<file path="config.mk">
export PLATFORM = ihp-sg13g2
export DESIGN_NAME = sha256_msg_sequencer
export DESIGN_NICKNAME = d
export VERILOG_FILES = /design/src/rtl/sha256_msg_sequencer.sv
export SDC_FILE = /design/constraint.sdc
export NUM_CORES = 2
export LEC_CHECK = 0
export BUFFER_PORTS_ARGS = -buffer_cell sg13g2_buf_1
export CORE_AREA = 25 25 427 430
export DETAILED_ROUTE_END_ITERATION = 8
export DIE_AREA = 0 0 452 455
export PLACE_DENSITY = 0.82
export SYNTH_ARGS = -nofsm -noshare
export SYNTH_HDL_FRONTEND = slang
export SYNTH_SLANG_ARGS = --single-unit
</file>
<file path="constraint.sdc">
create_clock -name clk -period 22.1 [get_ports clk]
set_input_delay 2.21 -clock clk [delete_from_list [all_inputs] [get_ports clk]]
set_output_delay 2.21 -clock clk [all_outputs]
set_load 0.005 [all_outputs]
</file>
<file path="src/rtl/sha256_msg_sequencer.sv">
// sha256_msg_sequencer: packs 32-bit message words into padded SHA-256 blocks
// and sequences them through an external compression core.
module sha256_msg_sequencer #(
    parameter int LEN_W = 64
) (
    input  logic         clk,
    input  logic         rst,
    input  logic         in_valid,
    output logic         in_ready,
    input  logic [31:0]  in_data,
    input  logic         in_last,
    input  logic [1:0]   in_bytes,
    output logic         digest_valid,
    output logic [255:0] digest,
    output logic         busy,
    output logic         core_start,
    output logic [511:0] core_block,
    output logic         core_use_iv,
    output logic [255:0] core_iv,
    input  logic         core_done,
    input  logic [255:0] core_hash
);
    typedef enum logic [2:0] {FILL, PAD2, ISSUE, WAIT, RELEASE, OUT} state_t;

    state_t            state, state_nx;
    logic [0:15][31:0] blk;
    logic [3:0]        idx;
    logic [LEN_W-1:0]  cnt, cnt_nx;
    logic              first, fin, extra, extra_80;
    logic [255:0]      chain;
    logic              acc, part;
    logic [5:0]        add;
    logic [31:0]       lw;
    logic [4:0]        p;
    logic [63:0]       len_nx, len_cur;

    assign acc = in_valid && in_ready;
    assign part = in_last && in_bytes != 2'd0;
    assign add = part ? {1'b0, in_bytes, 3'b000} : 6'd32;
    assign cnt_nx = cnt + LEN_W'(add);
    assign len_nx = 64'(cnt_nx);
    assign len_cur = 64'(cnt);
    // p is the first block word left free after the message and its 0x80 marker
    assign p = {1'b0, idx} + (part ? 5'd1 : 5'd2);
    assign lw = !part ? in_data :
                in_bytes == 2'd1 ? {in_data[31:24], 24'h800000} :
                in_bytes == 2'd2 ? {in_data[31:16], 16'h8000} :
                {in_data[31:8], 8'h80};

    assign in_ready = state == FILL && !rst;
    assign busy = !(state == FILL && idx == 4'd0 && first);
    assign core_start = state == ISSUE || state == WAIT;
    assign core_use_iv = !first;
    assign core_iv = chain;
    assign core_block = blk;

    always_comb begin
        state_nx = state;
        case (state)
            FILL:    if (acc && (in_last || idx == 4'd15)) state_nx = ISSUE;
            PAD2:    state_nx = ISSUE;
            ISSUE:   state_nx = WAIT;
            WAIT:    if (core_done) state_nx = RELEASE;
            RELEASE: if (!core_done) state_nx = fin ? OUT : extra ? PAD2 : FILL;
            OUT:     state_nx = FILL;
            default: state_nx = FILL;
        endcase
    end

    always_ff @(posedge clk or posedge rst) begin
        if (rst) begin
            state        <= FILL;
            blk          <= '0;
            idx          <= 4'd0;
            cnt          <= '0;
            first        <= 1'b1;
            fin          <= 1'b0;
            extra        <= 1'b0;
            extra_80     <= 1'b0;
            chain        <= '0;
            digest       <= '0;
            digest_valid <= 1'b0;
        end else begin
            state        <= state_nx;
            digest_valid <= state == OUT;
            if (acc) begin
                cnt <= cnt_nx;
                idx <= idx + 4'd1;
                if (!in_last) begin
                    blk[idx] <= in_data;
                end else begin
                    for (int j = 0; j < 16; j++)
                        if (j == int'(idx)) blk[4'(j)] <= lw;
                        else if (j == int'(idx) + 1 && !part) blk[4'(j)] <= 32'h8000_0000;
                        else if (j >= int'(p))
                            blk[4'(j)] <= p > 5'd14 ? 32'h0 : j == 14 ? len_nx[63:32] :
                                          j == 15 ? len_nx[31:0] : 32'h0;
                    fin      <= (p <= 5'd14);
                    extra    <= (p > 5'd14);
                    extra_80 <= !part && idx == 4'd15;
                end
            end
            if (state == PAD2) begin
                for (int j = 0; j < 16; j++)
                    blk[4'(j)] <= j == 0 && extra_80 ? 32'h8000_0000 : j == 14 ? len_cur[63:32] :
                                  j == 15 ? len_cur[31:0] : 32'h0;
                fin   <= 1'b1;
                extra <= 1'b0;
            end
            if (state == WAIT && core_done) begin
                chain <= core_hash;
                first <= 1'b0;
            end
            if (state == OUT) begin
                digest <= chain;
                idx    <= 4'd0;
                cnt    <= '0;
                first  <= 1'b1;
                fin    <= 1'b0;
            end
        end
    end
endmodule
</file>
==> metrics.csv <==
metric,value,unit
"Hold-fix buffers, CTS",0,
Power Dens Cells,69.2,nW/µm²
post-synthesis compound-gate area fraction,0.0443,
I/O pins,1324,
Root Buffer,buf_16,
multiplexer share of the synthesized area,0.188,
YS warnings,1,
largest net degree at the start of global routing,17,
Post-Syn Area,74200,µm²
WL/cell,52.5,µm
die area,206000,µm²
Layout fillers,7516,
Synth cell types,36,
share of cells above drive strength 1,0.0436,
Max-Cap Viols,0,
Worst path max stage delay,0.30,ns
number of global-route vias before repair,30193,
core area,161000,µm²
HP Class,flip-flop to flip-flop,
GP Congestion,0.689,
DRT antenna net count,0,
Startpoint Class,input port,
total CTS buffers,179,
Clock Tree Buf Depth,4,
Critical Path AT,2.77,ns
Worst Path Buf+Inv,3,
aggregate routed wire length,233,mm
Crit path required time,19.89,ns
Std-Cell Rows,106,
drt first pass iters,5,
fin crit share,0.225,
CP most frequent cell,buf_1,
Residual DRC,0,
Post-DP HPWL,191,mm
PortBufs,1323,
final critical-path required period,4.98,ns
final hold vios,0,
crit path max fanout,8,
r2r endpoint,core_iv[47],
Pleak,5.06,µW
failing checks,max-fanout violations,
first-pass GRT wire length,310,mm
nets,4723,
Vias/cell,6.70,
Post-Syn Area per Cell,26.9,µm²
initial antenna violation count,1,
sequential cell area,50800,µm²
simple-gate share of the synthesized area,0.0417,
worst hold slack,0.284,ns
cell breakdown of the critical path,buf_1 -> or4_1 -> inv_8 -> buf_1,
critical path type,input port to primary output,
hold path depth,2,
max-fanout violation count,1,
worst slew pin tran,0.951,ns
Clock Latency Late Sink,0.44,ns
RSZ-0062 raised after global routing,no,
worst rel slew slack,0.621,
global route overflow,0,
die width,452,µm
Fmax achieved,201,MHz
ANT cells,0,
Detailed Route Iter0 Violations,2505,
"Setup violations, final",0,
hold path start,core_block[511],
CP max stage cell,or4_1,
multi-input logic area,20400,µm²
CTS tree,built,
reg2reg start,state[1],
Hold Path End,core_block[511],
clk sinks,1036,
Mapped Cells,2763,
Crit. Startpoint,rst,
CP top delay family,simple AND/OR/NAND/NOR gates,
syn_nets,3058,
die height,455,µm
GR Util All Layers,0.140,
# Taps,0,
largest family of logic cells by synthesized area,multiplexers,
post_cts resized,0,
status,"complete, but fails checks",
Pins Over Slew Limit,0,
CTS HTree Levels,5,
sequential share of the synthesized area,0.684,
r2r setup slk,19.50,ns
Reg2Reg Depth,9,
#FFs+latches synth,1036,
Setup TNS Final,0,ns
clock skew,0.0555,ns
# Post-CTS Setup Buffers,0,
area grow syn2layout,24.3,%
Worst VDD drop,1.52,mV
Starting Density,0.461,
Worst setup EP type,primary output,
"CTS clk-pin slew, worst paths",0.03,ns
XOR/XNOR share of the synthesized area,0.000783,
Vias,29662,
[cell type report]
| type | count | share of cell area |
|---|---|---|
| Inverter | 48 | 0.00297 |
| Clock buffer | 182 | 0.0893 |
| Timing Repair Buffer | 1732 | 0.136 |
| Sequential cell | 1036 | 0.550 |
| Clock inverter | 1 | 0.0000590 |
| Multi-Input combinational cell | 1431 | 0.221 |
[cell usage in the layout, fill, tap and decap left out]
| master | netlist | routed |
|---|---|---|
| or3_1 | 1 | 1 |
| a21o_1 | 180 | 180 |
| mux2_1 | 770 | 770 |
| inv_1 | 47 | 48 |
| xor2_1 | 2 | 2 |
| or4_1 | 2 | 2 |
| buf_1 | 113 | 1732 |
| nand2_2 | 4 | 4 |
| o21ai_1 | 92 | 92 |
| a21oi_1 | 8 | 8 |
| nand3_1 | 51 | 51 |
| buf_16 | 12 | 181 |
| nor3_2 | 1 | 1 |
| a21oi_2 | 1 | 1 |
| nand2b_1 | 32 | 32 |
| nor3_1 | 9 | 9 |
| and2_1 | 6 | 6 |
| a221oi_1 | 1 | 1 |
| dfrbpq_1 | 1036 | 1036 |
| nor4_1 | 4 | 4 |
| nor4_2 | 2 | 2 |
| nor2_1 | 181 | 181 |
| nand4_1 | 22 | 22 |
| inv_8 | 1 | 1 |
| xnor2_1 | 2 | 2 |
| or2_1 | 5 | 5 |
| nor2b_1 | 8 | 8 |
| buf_8 | 5 | 1 |
| and4_1 | 2 | 2 |
| nand3b_1 | 4 | 4 |
| a22oi_1 | 6 | 6 |
| and3_2 | 1 | 1 |
| nand2_1 | 33 | 33 |
| nor2_2 | 1 | 1 |
[routing by layer]
layer   GRT usage  wire, µm
Metal2      0.321    110000
Metal3      0.238    111000
Metal5   0.000116       125
Metal4    0.00991     10800
[state kept, by name, indices dropped and copies added (netlist names)]
signal / cells
core_block: 512
core_iv: 256
digest: 256
idx: 4
state: 3
digest_valid: 1
extra: 1
extra_80: 1
fin: 1
first: 1
[kinds of logic (layout without fill, tap and decap cells)]
| group | after synthesis | count (layout) |
|---|---|---|
| DFF | 1036 | 1036 |
| muxes | 770 | 770 |
| and+or+nand+nor | 369 | 369 |
| buffers and inverters | 296 | 1963 |
| AOI/OAI and AO/OA | 288 | 288 |
| xor gates and xnor gates | 4 | 4 |
[synthesized netlist by cell type, drive strengths merged]
master  number  area share
or4          2     0.00039
nand2       37      0.0038
a221oi       1     0.00020
inv         48      0.0037
mux2       770        0.19
nor4         6      0.0012
or3          1     0.00017
nand4       22      0.0032
nand3b       4     0.00068
xor2         2     0.00039
a21o       180       0.031
nor2       182       0.018
and4         2     0.00039
a22oi        6     0.00088
nand3       51      0.0062
dfrbpq    1036        0.68
or2          5     0.00061
and3         1     0.00017
o21ai       92       0.011
nor3        10      0.0013
nand2b      32      0.0039
a21oi        9      0.0012
xnor2        2     0.00039
and2         6     0.00073
nor2b        8     0.00098
buf        248       0.037
[per-stage QoR]
step           total power [µW]   util  std cells  worst slack, ns  area [µm²]
2_1_floorplan              4100      -       2763             2.34       74200
5_1_grt                    6550  0.574       4430            17.08       92200
3_5_place_dp               4590  0.522       4247            17.12       84000
6_report                   6380  0.574       4430            17.12       92200
4_1_cts                    6360  0.574       4430            17.11       92200
3_3_place_gp               4550  0.522       4247            17.12       84000
[worst min-delay path: stages, from the launching register on]
cell and delay, ns:
dfrbpq_1 0.18, nand3_1 0.04, nand2_1 0.04
[worst max path at each step]
stage          slack (ns)       endpoint  cells past startpoint
4_1_cts             17.11       in_ready                      4
5_1_grt             17.08       in_ready                      4
3_3_place_gp        17.12       in_ready                      4
6_report            17.12       in_ready                      4
3_5_place_dp        17.12       in_ready                      4
2_1_floorplan        2.34  core_block[0]                      1
[report_power, final]
group	switching, µW	internal (µW)	total (µW)
clock network	580	1190	1780
logic	570	487	1060
registers	301	3240	3540
total	1450	4920	6380
No activity file was read; power rests on OpenSTA's default activity.
